===== config.mk =====
export PLATFORM = ihp-sg13g2
export DESIGN_NAME = golden_nonce_reporter
export DESIGN_NICKNAME = d
export VERILOG_FILES = /design/src/rtl/golden_nonce_pkg.sv /design/src/rtl/nonce_fifo.sv /design/src/rtl/golden_nonce_reporter.sv
export SDC_FILE = /design/constraint.sdc
export NUM_CORES = 1
export LEC_CHECK = 0
export ABC_AREA = 0
export BUFFER_PORTS_ARGS = -buffer_cell sg13g2_buf_2
export CELL_PAD_IN_SITES_DETAIL_PLACEMENT = 0
export CELL_PAD_IN_SITES_GLOBAL_PLACEMENT = 1
export CORE_MARGIN = 22
export CORE_UTILIZATION = 47
export DETAILED_ROUTE_END_ITERATION = 8
export PLACE_DENSITY = 0.76
export SYNTH_ARGS = -nofsm -noshare
export SYNTH_HDL_FRONTEND = slang
export SYNTH_SLANG_ARGS = --single-unit

===== constraint.sdc =====
create_clock -name rx_hash_clk -period 1.53 [get_ports rx_hash_clk]
set_input_delay 0.306 -clock rx_hash_clk [delete_from_list [all_inputs] [get_ports rx_hash_clk]]
set_output_delay 0.306 -clock rx_hash_clk [all_outputs]
set_load 0.1 [all_outputs]

===== src/rtl/golden_nonce_pkg.sv =====
// rtl/golden_nonce_pkg.sv - shared widths, defaults and output-state encoding for the golden nonce reporter
//
// Purpose : common definitions imported by nonce_fifo and golden_nonce_reporter.
// Contents: NONCE_W    - nonce word width
//           OVF_W      - overflow counter width
//           DEFAULT_EMPTY_WORD - word presented while nothing is buffered
//           out_state_t - read-port presentation state

package golden_nonce_pkg;

    localparam int unsigned NONCE_W = 32;
    localparam int unsigned OVF_W   = 8;

    localparam logic [NONCE_W-1:0] DEFAULT_EMPTY_WORD = 32'hFFFF_FFFF;

    typedef enum logic {
        ST_EMPTY   = 1'b0,
        ST_PRESENT = 1'b1
    } out_state_t;

endpackage


===== src/rtl/nonce_fifo.sv =====
// rtl/nonce_fifo.sv - synchronous DEPTH x NONCE_W show-ahead FIFO
//
// Purpose : storage for accepted golden nonces. push/pop are already qualified
//           by the caller (push never on full without a same-cycle pop, pop
//           never on empty), so this block does no guarding of its own.
// Ports   : hash_clk   - clock, rising edge
//           rst_n      - asynchronous active-low reset of pointers and count
//           push       - write push_data at the tail this cycle
//           push_data  - value to write
//           pop        - advance the head this cycle
//           full/empty - occupancy flags (from registered count)
//           count      - registered occupancy, one bit wider than the pointers
//           head       - current head entry (show-ahead)
//           head_next  - head entry as it will be after this edge

module nonce_fifo
    import golden_nonce_pkg::*;
#(
    parameter int unsigned DEPTH = 4
) (
    input  logic                         hash_clk,
    input  logic                         rst_n,
    input  logic                         push,
    input  logic [NONCE_W-1:0]           push_data,
    input  logic                         pop,
    output logic                         full,
    output logic                         empty,
    output logic [$clog2(DEPTH+1)-1:0]   count,
    output logic [NONCE_W-1:0]           head,
    output logic [NONCE_W-1:0]           head_next
);

    localparam int unsigned PTR_W = $clog2(DEPTH);
    localparam int unsigned CNT_W = $clog2(DEPTH+1);
    localparam logic [PTR_W-1:0] PTR_ONE = PTR_W'(1);
    localparam logic [CNT_W-1:0] CNT_ONE = CNT_W'(1);
    localparam logic [CNT_W-1:0] CNT_FULL = CNT_W'(DEPTH);

    logic [NONCE_W-1:0] mem [DEPTH];
    logic [PTR_W-1:0]   rd_ptr;
    logic [PTR_W-1:0]   wr_ptr;
    logic [PTR_W-1:0]   rd_ptr_inc;

    assign rd_ptr_inc = rd_ptr + PTR_ONE;
    assign full       = (count == CNT_FULL);
    assign empty      = (count == '0);
    assign head       = mem[rd_ptr];

    // Predict the head after this edge so the caller can register it and
    // present it with single-cycle latency. A push lands at the head only
    // when the FIFO is, or is about to become, empty.
    always_comb begin
        head_next = head;
        if (empty) begin
            head_next = push_data;
        end else if (pop) begin
            if (count == CNT_ONE) begin
                head_next = push_data;
            end else begin
                head_next = mem[rd_ptr_inc];
            end
        end
    end

    always_ff @(posedge hash_clk or negedge rst_n) begin
        if (!rst_n) begin
            rd_ptr <= '0;
            wr_ptr <= '0;
            count  <= '0;
        end else begin
            if (push) begin
                wr_ptr <= wr_ptr + PTR_ONE;
            end
            if (pop) begin
                rd_ptr <= rd_ptr_inc;
            end
            if (push && !pop) begin
                count <= count + CNT_ONE;
            end else if (pop && !push) begin
                count <= count - CNT_ONE;
            end
        end
    end

    // Contents need no reset: the pointers define what is valid.
    always_ff @(posedge hash_clk) begin
        if (push) begin
            mem[wr_ptr] <= push_data;
        end
    end

endmodule


===== src/rtl/golden_nonce_reporter.sv =====
// rtl/golden_nonce_reporter.sv - buffers golden nonces from the hashing core for host readout
//
// Purpose : filters repeated hits, buffers accepted nonces in nonce_fifo,
//           counts hits lost to a full buffer and presents the head entry
//           (minus NONCE_OFFSET) on a registered read port with a pop strobe.
// Ports   : rx_hash_clk       - clock, rising edge
//           rx_reset_n        - asynchronous active-low reset
//           rx_new_nonce      - one push request per high cycle
//           rx_golden_nonce   - nonce value accompanying rx_new_nonce
//           rx_read           - host pop strobe
//           rx_clear_overflow - zero the overflow counter
//           tx_nonce          - head minus NONCE_OFFSET, or EMPTY_WORD
//           tx_nonce_valid    - buffer non-empty
//           tx_count          - buffer occupancy
//           tx_overflow_count - saturating count of hits dropped while full

module golden_nonce_reporter
    import golden_nonce_pkg::*;
#(
    parameter int unsigned        DEPTH        = 4,
    parameter logic [NONCE_W-1:0] NONCE_OFFSET = 32'd0,
    parameter logic [NONCE_W-1:0] EMPTY_WORD   = DEFAULT_EMPTY_WORD
) (
    input  logic                         rx_hash_clk,
    input  logic                         rx_reset_n,
    input  logic                         rx_new_nonce,
    input  logic [NONCE_W-1:0]           rx_golden_nonce,
    input  logic                         rx_read,
    input  logic                         rx_clear_overflow,
    output logic [NONCE_W-1:0]           tx_nonce,
    output logic                         tx_nonce_valid,
    output logic [$clog2(DEPTH+1)-1:0]   tx_count,
    output logic [OVF_W-1:0]             tx_overflow_count
);

    localparam int unsigned CNT_W = $clog2(DEPTH+1);
    localparam logic [CNT_W-1:0] CNT_ONE = CNT_W'(1);
    localparam logic [OVF_W-1:0] OVF_MAX = '1;
    localparam logic [OVF_W-1:0] OVF_ONE = OVF_W'(1);

    logic               fifo_full;
    logic               fifo_empty;
    logic [CNT_W-1:0]   fifo_count;
    logic [NONCE_W-1:0] fifo_head;
    logic [NONCE_W-1:0] fifo_head_next;

    logic [NONCE_W-1:0] last_nonce;
    logic               last_valid;

    logic               is_dup;
    logic               pop_acc;
    logic               push_acc;
    logic               drop;

    out_state_t         state;
    out_state_t         state_next;
    logic [NONCE_W-1:0] nonce_next;

    // A repeat of the last accepted value is discarded before it can reach
    // the full/overflow decision, so duplicates never count as drops.
    assign is_dup   = last_valid && (rx_golden_nonce == last_nonce);
    assign pop_acc  = rx_read && !fifo_empty;
    assign push_acc = rx_new_nonce && !is_dup && (!fifo_full || pop_acc);
    assign drop     = rx_new_nonce && !is_dup && fifo_full && !pop_acc;

    nonce_fifo #(
        .DEPTH (DEPTH)
    ) u_fifo (
        .hash_clk  (rx_hash_clk),
        .rst_n     (rx_reset_n),
        .push      (push_acc),
        .push_data (rx_golden_nonce),
        .pop       (pop_acc),
        .full      (fifo_full),
        .empty     (fifo_empty),
        .count     (fifo_count),
        .head      (fifo_head),
        .head_next (fifo_head_next)
    );

    assign tx_count = fifo_count;

    always_ff @(posedge rx_hash_clk or negedge rx_reset_n) begin
        if (!rx_reset_n) begin
            last_nonce <= '0;
            last_valid <= 1'b0;
        end else if (push_acc) begin
            last_nonce <= rx_golden_nonce;
            last_valid <= 1'b1;
        end
    end

    // Clear takes priority over a coincident drop.
    always_ff @(posedge rx_hash_clk or negedge rx_reset_n) begin
        if (!rx_reset_n) begin
            tx_overflow_count <= '0;
        end else if (rx_clear_overflow) begin
            tx_overflow_count <= '0;
        end else if (drop && (tx_overflow_count != OVF_MAX)) begin
            tx_overflow_count <= tx_overflow_count + OVF_ONE;
        end
    end

    always_ff @(posedge rx_hash_clk or negedge rx_reset_n) begin
        if (!rx_reset_n) begin
            state <= ST_EMPTY;
        end else begin
            state <= state_next;
        end
    end

    always_comb begin
        state_next = state;
        nonce_next = EMPTY_WORD;
        case (state)
            ST_EMPTY: begin
                if (push_acc) begin
                    state_next = ST_PRESENT;
                end
            end
            ST_PRESENT: begin
                if (pop_acc && !push_acc && (fifo_count == CNT_ONE)) begin
                    state_next = ST_EMPTY;
                end
            end
            default: begin
                state_next = ST_EMPTY;
            end
        endcase
        if (state_next == ST_PRESENT) begin
            nonce_next = fifo_head_next - NONCE_OFFSET;
        end
    end

    assign tx_nonce_valid = (state == ST_PRESENT);

    always_ff @(posedge rx_hash_clk or negedge rx_reset_n) begin
        if (!rx_reset_n) begin
            tx_nonce <= EMPTY_WORD;
        end else begin
            tx_nonce <= nonce_next;
        end
    end

    // fifo_head is the show-ahead view; only head_next feeds the register.
    logic unused_head;
    assign unused_head = ^fifo_head;

endmodule


==> results.yml, run 1 <==
global_route:
  grt_pass1_wl_um: 59000
  overflow: 0
  groute.usage.overall_pct: 7.95
  grt_start_max_net_pins: 9
  antenna_found_initial: 0
  grt_pass1_vias: 8061
floorplanning:
  rows: 54
  taps: 0
  die_y_um: 252
  fp.dieW_um: 252
  start_util_pct: 48.0
  ios: 81
  dieArea_um2: 63500
  core_um2: 42400
logic_synthesis:
  synth_top_cell_by_area: "dfrbpq_1"
  syn_inst: 864
  syn_area_um2: 20300
  ys.flop_type: "dfrbpq_1"
  synth_top_area_share_pct: 50.3
  synth_cell_types: 36
  avgSynthCellArea_um2: 23.5
  yosysSeqAreaShare_pct: 50.3
  synthTopCellsByArea: "dfrbpq_1, mux2_1, mux4_1, nor2b_1, a221oi_1"
  yosysMostFrequentCell: "dfrbpq_1"
  synth_warnings: 1
  synth_common_cells: "dfrbpq_1, mux2_1, nor2b_1"
  synth-seq-cells: 209
power_and_ir_drop:
  leakage_uw: 1.28
  switching_share_pct: 27.0
  total_power_uw: 27100
  combPwrFrac_pct: 40.0
  p_int_uw: 19800
  p_sw_uw: 7330
  ir_worst_vdd_uv: 10900
  clkPwrFrac_pct: 16.8
  powerDensity_nw_per_um2: 1050
  power_frac_seq_pct: 43.2
clocking:
  cts-root-buf: "buf_8"
  clk_latency_ns: 0.30
  cts.sinks: 209
  numCtsBuffers: 32
  htreeDepth: 2
  cts.clk_slew.worst_paths_ns: 0.03
  cts_buffer_depth: 3
  cts_tree: "built"
  holdBufCountCts: 0
final_layout:
  fill_cells: 1992
  fin_nets: 1264
  syn2layout_area_growth_pct: 26.7
  antenna_cells: 0
  drive_gt1_share_pct: 19.3
  seqCellArea_um2: 10200
  multi_input_area_um2: 8810
  final_util_pct: 60.7
critical_path:
  critical_path_buf_inv_count: 4
  endpoint_kind: "flop"
  setup.worst_path.start_class: "flop"
  worstPathRequired_ns: 1.71
  worstPathMaxFanout: 7
  cp_cell_sequence: "xor2_1, nor4_2, nand3_1, buf_4, or4_1, buf_1, and2_2, buf_16, buf_16, mux2_1"
  slowest_delay_ns: 0.24
  cp_top_family: "simple AND/OR/NAND/NOR gates"
  path_class: "reg -> reg"
  arrival_ns: 1.86
  cpMostUsedCell: "buf_16"
  critical_path.slowest_cell: "nor4_2"
hold_path:
  hold_class: "in -> reg"
placement:
  post-place-ws_ns: -0.491
  io_buffers: 80
  gp_congestion: 0.520
  dp_hpwl_um: 29400
detailed_routing:
  postRouteAntennaNets: 0
  viasPerCell: 6.04
  vias: 7419
  wire_per_inst_um: 31.8
  drt_iter0_markers: 334
  remaining_drc_errors: 0
  first_pass_iters: 4
  wirelength_um: 39100
timing:
  period_minus_slack_ns: 1.68
  rsz0062_at_grt: "yes"
  max_freq_ghz: 0.594
  fin_crit_sh_pct: 110
  hold_viol: 0
  tightest_slew_ns: 0.253
  setup_viol: 204
  clock_skew_ns: 0.00789
  fanout_violations: 0
  relSlewSlack_pct: 89.9
  worst_slack_ns: -0.155
  hold_ws_ns: 0.178
  finalMaxSlewViolations: 0
status:
  violations: "setup timing"
  status: "finished, violations left"
job:
  maxCapViolCount: 0
[metal layers]
layer	global-route usage [%]	wire, um
Metal2	19.1	20700
Metal3	13.2	17700
Metal4	0.0884	650
Metal5	0	0
[worst register-to-register path, stage delays in order (launching register included)]
cell and delay [ns]:
dfrbpq_1 0.18, xor2_1 0.14, nor4_2 0.24, nand3_1 0.13, buf_4 0.11, or4_1 0.23, buf_1 0.09, and2_2 0.12
buf_16 0.11, buf_16 0.08, mux2_1 0.13
[cells by family (layout without fill, tap and decap cells)]
logic type	count (synthesis)	count (layout)	share of synthesized area, %
AOI/OAI and AO/OA	58	58	3.58
xor gates and xnor gates	35	35	2.50
buffers and inverters	139	376	6.80
DFF	209	209	50.3
muxes	259	259	29.0
other	1	128	0.0357
and+or+nand+nor	163	163	7.78
[power groups by stage]
stage / clock network [uW] / registers, uW / logic (uW)
finish: 4570 / 11700 / 10900
global route: 4800 / 11900 / 11500
CTS: 4600 / 11700 / 10600
detailed placement: 0 / 11800 / 10200
global placement: 0 / 11700 / 10000
floorplan: 0 / 11500 / 8020
[repair_timing]
action                                 CTS  global route
pin swaps                               11             9
resized for setup                       53            34
setup buffers                           16            14
endpoints found under the hold margin    0             0
setup endpoints to repair              206           207
[area by class of cell]
cell class / instances / share of cell area [%]
Tie cell: 128 / 3.60
Inverter: 40 / 0.866
Multi-Input combinational cell: 515 / 34.2
Sequential cell: 209 / 39.7
Timing Repair Buffer: 301 / 16.0
Clock buffer: 34 / 5.56
Clock inverter: 1 / 0.0211
[placed cells by master (no fill, tap or decap), drive strengths merged]
| cell type | count |
|---|---|
| buf | 335 |
| dfrbpq | 209 |
| mux2 | 199 |
| tiehi | 128 |
| nor2b | 67 |
| mux4 | 60 |
| inv | 41 |
| a221oi | 33 |
| xor2 | 29 |
| nor2 | 14 |
| nand3 | 13 |
| nand4 | 12 |
| nand2 | 11 |
| nand2b | 9 |
| a22oi | 9 |
| nor4 | 9 |
| a21oi | 9 |
| xnor2 | 6 |
| and2 | 6 |
| nor3 | 6 |
| o21ai | 5 |
| or2 | 4 |
| and3 | 4 |
| or4 | 3 |
| and4 | 2 |
| nand3b | 2 |
| a21o | 2 |
| or3 | 1 |
[per-stage QoR]
step / cell area [um^2] / cells / TNS [ns]
after floorplan: 21500 / 991 / -8.55
after global placement: 23000 / 1168 / -88.75
after detailed placement: 23000 / 1168 / -88.47
after CTS: 25400 / 1218 / -16.28
after global routing: 25800 / 1228 / -45.65
final: 25800 / 1228 / -23.68
[state kept, by name (all words and copies together) (netlist names)]
register,count
last_nonce,32
last_valid,1
tx_nonce,32
tx_nonce_valid,1
tx_overflow_count,8
u_fifo.count,3
u_fifo.mem,128
u_fifo.rd_ptr,2
u_fifo.wr_ptr,2
[worst paths after layout]
path | from | endpoint | slack (ns) | depth (start not counted)
worst max register to register | last_nonce[5]$_DFFE_PN0P_ | last_nonce[18]$_DFFE_PN0P_ | -0.15 | 10
worst min register to register | last_valid$_DFFE_PN0P_ | last_valid$_DFFE_PN0P_ | 0.31 | 1
max in group asynchronous | rx_reset_n | tx_nonce[30]$_DFF_PN1_ | 0.85 | 3
worst max-delay path | last_nonce[5]$_DFFE_PN0P_ | last_nonce[18]$_DFFE_PN0P_ | -0.15 | 10
min in group asynchronous | rx_reset_n | last_nonce[5]$_DFFE_PN0P_ | 0.31 | 1
worst min-delay path | rx_clear_overflow | tx_overflow_count[5]$_DFFE_PN0P_ | 0.18 | 2
(Power assumes the default switching activity.)
==> run 2, diff against run 1 <==
CORE_MARGIN = unset   (was 22)
PLACE_DENSITY = unset   (was 0.76)
PLACE_DENSITY_LB_ADDON = 0.1   (was unset)
==> run 2 against run 1 <==
  * The flow still finishes with violations (setup timing)
  * Design area is 1.8% lower
  * Highest routed layer is now Metal5
  * Maximum frequency is 9.9% higher
  * Critical path depth stayed put
  * Total power is 0.94% lower
  * Clock power hardly changed
  * Via count is 2.3% lower
  * Flip-flop and latch count stayed put
  * Register-to-register slack better by 0.15 ns
  * Non-clock buffer count is 13 lower
  * Combinational power hardly changed
  * Sequential power hardly changed
==> results.yml, run 2 (synthesis results as in run 1) <==
status:
  status: "finished, violations left"
  violations: "setup timing"
detailed_routing:
  drt_iter0_markers: 358
  viasPerCell: 5.97
  first_pass_iters: 4
  wire_per_inst_um: 31.7
  remaining_drc_errors: 0
  postRouteAntennaNets: 0
  metal2Wirelength_um: 20100
  vias: 7251
  wl_metal4_um: 367
  wl_metal3_um: 17900
  wirelength_um: 38500
critical_path:
  cp_cell_sequence: "xor2_1, nor4_2, buf_2, nand3_1, or4_1, buf_2, a22oi_1, buf_2, buf_8, nor2b_1"
  cp_top_family: "simple AND/OR/NAND/NOR gates"
  endpoint_kind: "flop"
  path_class: "reg -> reg"
  critical_path_buf_inv_count: 4
  arrival_ns: 1.72
  setup.worst_path.start_class: "flop"
  cpMostUsedCell: "buf_2"
  r2r_end: "tx_nonce[20]$_DFF_PN1_"
  slowest_delay_ns: 0.22
  critical_path.slowest_cell: "or4_1"
  regToRegStartpoint: "last_nonce[18]$_DFFE_PN0P_"
  ff2ff_setup_slack_ns: -0.003
  rr_worst_depth: 10
  worstPathRequired_ns: 1.72
  worstPathMaxFanout: 8
clocking:
  cts-root-buf: "buf_8"
  htreeDepth: 2
  cts_tree: "built"
  clk_latency_ns: 0.30
  numCtsBuffers: 32
  cts.sinks: 209
  holdBufCountCts: 0
  cts_buffer_depth: 3
  cts.clk_slew.worst_paths_ns: 0.03
hold_path:
  min_to: "tx_overflow_count[6]$_DFFE_PN0P_"
  hold_class: "in -> reg"
  min-delay-start: "rx_clear_overflow"
  min_path_cells: 2
final_layout:
  top_register: "u_fifo.mem"
  drive_gt1_share_pct: 19.0
  antenna_cells: 0
  largest_reg_flops: 128
  largest_registers: "u_fifo.mem: 128 flops, last_nonce: 32 flops, tx_nonce: 32 flops"
  final_area_um2: 25300
  mostFrequentLayoutCells: "dfrbpq_1, mux2_1, tiehi"
  final_common_cell: "dfrbpq_1"
  fin_nets: 1251
  fill_cells: 2073
  syn2layout_area_growth_pct: 24.4
  final_util_pct: 59.8
floorplanning:
  rows: 54
  dieArea_um2: 59100
  start_util_pct: 48.1
  die_y_um: 243
  ios: 81
  core_um2: 42300
  fp.dieW_um: 243
  taps: 0
global_route:
  gr-usage-metal4_pct: 0.118
  grt_busiest_layer: "Metal2"
  use_metal2_pct: 20.3
  overflow: 0
  groute.usage.overall_pct: 8.67
  use_metal3_pct: 14.7
  antenna_found_initial: 0
  grt_pass1_wl_um: 58800
  grt_start_max_net_pins: 9
  grt_pass1_vias: 7999
placement:
  place_area_um2: 23200
  gp_congestion: 0.485
  io_buffers: 80
  dp_hpwl_um: 29400
timing:
  setup_viol: 4
  period_minus_slack_ns: 1.53
  max_freq_ghz: 0.652
  rsz0062_at_grt: "yes"
  finalMaxSlewViolations: 0
  hold_viol: 0
  finalSetupTns_ns: -0.00423
  relSlewSlack_pct: 88.8
  worst_slack_ns: -0.00344
  clock_skew_ns: 0.00608
  tightest_slew_ns: 0.281
  fanout_violations: 0
  fin_crit_sh_pct: 100
power_and_ir_drop:
  clkPwrFrac_pct: 17.0
  combPwrFrac_pct: 39.5
  leakage_uw: 1.27
  total_power_uw: 26900
  switching_share_pct: 26.9
  power_frac_seq_pct: 43.5
  p_sw_uw: 7240
  ir_worst_vdd_uv: 10200
  p_int_uw: 19600
  powerDensity_nw_per_um2: 1060
job:
  maxCapViolCount: 0
==> run 2: cell count changes in the layout (fill, tap and decap cells not counted), sizes merged <==
cell / change
buf: -13
==> run 2: repair_timing <==
action	CTS	global route
setup buffers	9	10
gates cloned	0	0
gates resized for setup	17	31
endpoints found under the setup margin	206	195
pin swaps	7	8
==> run 2: per-layer routing <==
layer	up-vias	part of all wire [%]
Metal1	3931	-
Metal2	3256	52
Metal3	61	47
Metal4	3	0.95
Metal5	-	0.047
==> run 2: final cells by class <==
| class | count | area [um^2] | share of cell area [%] |
|---|---|---|---|
| Multi-Input combinational cell | 515 | 8790 | 34.7 |
| Timing Repair Buffer | 288 | 3700 | 14.6 |
| Clock inverter | 1 | 5.44 | 0.0215 |
| Inverter | 40 | 220 | 0.867 |
| Sequential cell | 209 | 10200 | 40.5 |
| Tie cell | 128 | 929 | 3.67 |
| Clock buffer | 34 | 1430 | 5.66 |
==> run 2: worst max-delay path by stage <==
stage	start	endpoint	slack, ns	cells past startpoint
floorplan	rx_golden_nonce[18]	u_fifo.mem[2][6]$_DFFE_PP_	-0.08	11
global placement	rx_golden_nonce[5]	tx_overflow_count[6]$_DFFE_PN0P_	-0.35	10
detailed placement	rx_golden_nonce[5]	tx_nonce[30]$_DFF_PN1_	-0.41	10
CTS	last_nonce[16]$_DFFE_PN0P_	tx_nonce[21]$_DFF_PN1_	-0.05	10
global route	last_nonce[18]$_DFFE_PN0P_	tx_nonce[17]$_DFF_PN1_	-0.12	10
finish	last_nonce[18]$_DFFE_PN0P_	tx_nonce[20]$_DFF_PN1_	-0.003	10
==> run 2: power groups by stage <==
stage	sequential, uW	clock, uW	combinational, uW
2_1_floorplan	11500	0	8020
3_3_place_gp	11700	0	10200
3_5_place_dp	11800	0	10300
4_1_cts	11700	4620	10500
5_1_grt	11900	4820	11300
6_report	11700	4570	10600
==> run 2: per-stage QoR <==
| step | cells | hold WS [ns] | setup WS, ns |
|---|---|---|---|
| after CTS | 1207 | 0.153 | -0.0516 |
| final | 1215 | 0.181 | -0.00344 |
| after floorplan | 991 | 0.277 | -0.0801 |
| after global placement | 1164 | 0.300 | -0.348 |
| after global routing | 1215 | 0.148 | -0.121 |
| after detailed placement | 1164 | 0.301 | -0.413 |
==> run 3, diff against run 2 <==
CORE_UTILIZATION = 46   (was 47)
SYNTH_HIERARCHICAL = 1   (was unset)
==> run 3 against run 2 <==
  * The flow still finishes with violations (setup timing)
  * Count of clock-buffer cells in the layout is the same
  * Final cell count is 20% higher
  * Sequential share of layout area shrank 2.1 points
  * First-iteration DRC count increased by 22%
  * Maximum frequency fell by 11%
  * Hold slack got worse by 0.030 ns
  * Critical path type unchanged
  * Largest power group is now combinational logic
  * Highest routed layer is now Metal4
==> results.yml, run 3 <==
status:
  status: "finished, violations left"
  violations: "setup timing"
logic_synthesis:
  synth_top_area_share_pct: 48.0
  synth_warnings: 4
  synth-seq-cells: 209
  synthMuxAreaShare_pct: 20.0
  synth-compound-area-share_pct: 5.39
  synth_cell_types: 40
  synth-xor-area-share_pct: 2.65
  yosysMostFrequentCell: "dfrbpq_1"
  synth_comb_area_leader: "multiplexers"
  yosysSeqAreaShare_pct: 48.0
  avgSynthCellArea_um2: 20.2
  synth_common_cells: "dfrbpq_1, mux2_1, inv_1"
  syn_inst: 1054
  ys.flop_type: "dfrbpq_1"
  synthTopCellsByArea: "dfrbpq_1, mux2_1, mux2_2, buf_8, nand3_1"
  synth-simple-area-share_pct: 13.8
  synth_top_cell_by_area: "dfrbpq_1"
  syn_area_um2: 21300
power_and_ir_drop:
  p_int_uw: 20000
  powerDensity_nw_per_um2: 1060
  leakage_uw: 1.40
  clkPwrFrac_pct: 16.3
  switching_share_pct: 29.6
  ir_worst_vdd_uv: 23500
  power_frac_seq_pct: 41.0
  p_sw_uw: 8410
  combPwrFrac_pct: 42.8
final_layout:
  top_register: "u_fifo/mem"
  syn2layout_area_growth_pct: 25.3
  final_util_pct: 58.7
  antenna_cells: 0
  fin_nets: 1496
  fin_cells: 1460
  largest_registers: "u_fifo/mem: 128 flops, last_nonce: 32 flops, tx_nonce: 32 flops"
  final_common_cell: "dfrbpq_1"
  largest_reg_flops: 128
  drive_gt1_share_pct: 29.7
  mostFrequentLayoutCells: "dfrbpq_1, mux2_1, buf_1"
  fill_cells: 2320
critical_path:
  regToRegStartpoint: "last_nonce[19]$_DFFE_PN0P_"
  rr_worst_depth: 13
  critPathLaunch: "last_nonce[19]$_DFFE_PN0P_"
  endpoint_kind: "flop"
  r2r_end: "u_fifo/mem[2][11]$_DFFE_PP_"
  cp-endpoint: "u_fifo/mem[2][11]$_DFFE_PP_"
  path_class: "reg -> reg"
  worstPathMaxFanout: 8
  worstPathRequired_ns: 1.70
  ff2ff_setup_slack_ns: -0.20
  arrival_ns: 1.90
  setup.worst_path.start_class: "flop"
timing:
  period_minus_slack_ns: 1.73
  finalMaxSlewViolations: 0
  relSlewSlack_pct: 88.9
  rsz0062_at_grt: "yes"
  worst_slack_ns: -0.198
  setup_viol: 197
  tightest_slew_ns: 0.278
  hold_viol: 0
  fin_crit_sh_pct: 113
  clock_skew_ns: 0.00547
  max_freq_ghz: 0.579
  hold_ws_ns: 0.151
  fanout_violations: 0
placement:
  placed_cells: 1399
  gp_congestion: 0.468
  dp_hpwl_um: 32500
  io_buffers: 80
detailed_routing:
  wire_per_inst_um: 29.1
  viasPerCell: 5.71
  first_pass_iters: 4
  drt_iter0_markers: 437
  remaining_drc_errors: 0
  vias: 8334
  postRouteAntennaNets: 0
  wirelength_um: 42500
floorplanning:
  start_util_pct: 46.8
  core_um2: 45500
  dieArea_um2: 62700
  rows: 56
  fp.dieW_um: 250
  ios: 81
  taps: 0
  die_y_um: 250
global_route:
  use_metal3_pct: 14.7
  grt_busiest_layer: "Metal2"
  grt_pass1_wl_um: 64300
  grt_start_max_net_pins: 9
  gr-usage-metal4_pct: 0
  overflow: 0
  groute.usage.overall_pct: 8.93
  grt_pass1_vias: 8774
  use_metal2_pct: 21.7
  antenna_found_initial: 0
clocking:
  cts.clk_slew.worst_paths_ns: 0.03
  cts-root-buf: "buf_8"
  numCtsBuffers: 32
  cts.sinks: 209
  cts_buffer_depth: 3
  cts_tree: "built"
  holdBufCountCts: 0
  clk_latency_ns: 0.31
  htreeDepth: 2
hold_path:
  min-delay-start: "rx_clear_overflow"
  hold_class: "in -> reg"
job:
  maxCapViolCount: 0
-- run 3: changes by cell type after synthesis, sizes merged, moves of 8 or more --
cell   delta
nand4     -8
or3      +31
mux2     +30
buf      -22
or2      +29
inv      +35
nor2b    -63
mux4     -60
o21ai    +64
nand3    +57
nor2     +60
nand2    +60
-- run 3: logic make-up (layout without fill, tap and decap cells) --
| family | Yosys count | count (layout) |
|---|---|---|
| buf+inv | 155 | 434 |
| other cells | 1 | 128 |
| compound gates | 107 | 107 |
| flops | 209 | 209 |
| mux | 229 | 229 |
| simple gates | 314 | 314 |
| xor+xnor | 39 | 39 |
-- run 3: critical path: stages, from the launching register on --
cell,delay (ns)
dfrbpq_2,0.19
xor2_1,0.12
nor4_2,0.20
nand4_1,0.15
buf_2,0.11
or4_2,0.21
nand2_2,0.09
inv_8,0.04
nand3b_1,0.09
buf_2,0.13
buf_8,0.10
buf_16,0.08
nand2_2,0.04
o21ai_1,0.04
-- run 3: cell type report --
class,instances,area [um^2],area share [%]
timing repair buffer,324,4430,16.6
clock inverter,1,5.44,0.0204
tie,128,929,3.48
sequential,209,10200,38.3
clock buffer,34,1430,5.36
inverter,75,435,1.63
multi-input combinational,689,9250,34.6
-- run 3: routing by layer --
| layer | vias to the layer above | routed length, um | part of all wire, % |
|---|---|---|---|
| Metal5 | - | 0 | 0 |
| Metal1 | 4491 | - | - |
| Metal4 | 0 | 589 | 1.4 |
| Metal2 | 3763 | 23000 | 54 |
| Metal3 | 80 | 19000 | 45 |
-- run 3: power by group through the flow --
| stage | logic, uW | clock network (uW) | registers, uW |
|---|---|---|---|
| after floorplan | 9750 | 0 | 11500 |
| after global routing | 13000 | 4880 | 11800 |
| after detailed placement | 11200 | 0 | 11700 |
| after global placement | 11100 | 0 | 11600 |
| final | 12100 | 4620 | 11600 |
| after CTS | 12000 | 4670 | 11600 |
-- run 3: worst min-delay path by stage --
stage / endpoint / cells after the start
2_1_floorplan: u_fifo/mem[3][1]$_DFFE_PP_ / 2
3_3_place_gp: u_fifo/mem[3][31]$_DFFE_PP_ / 2
3_5_place_dp: last_valid$_DFFE_PN0P_ / 1
4_1_cts: tx_overflow_count[4]$_DFFE_PN0P_ / 2
5_1_grt: tx_overflow_count[4]$_DFFE_PN0P_ / 2
6_report: tx_overflow_count[4]$_DFFE_PN0P_ / 2
-- run 3: stage by stage --
step | total power (uW) | worst slack, ns | instance area (um^2) | TNS [ns]
3_3_place_gp | 22700 | -0.634 | 23800 | -108.34
6_report | 28400 | -0.198 | 26700 | -28.68
3_5_place_dp | 22900 | -0.621 | 23800 | -109.94
5_1_grt | 29700 | -0.326 | 26700 | -54.83
4_1_cts | 28300 | -0.184 | 26400 | -25.99
2_1_floorplan | 21300 | -0.376 | 22900 | -37.80
-- run 3: repair_timing --
item | in CTS | in global routing
gates resized for setup | 97 | 27
setup buffers | 21 | 8
setup endpoints to repair | 206 | 202
pin swaps | 13 | 9
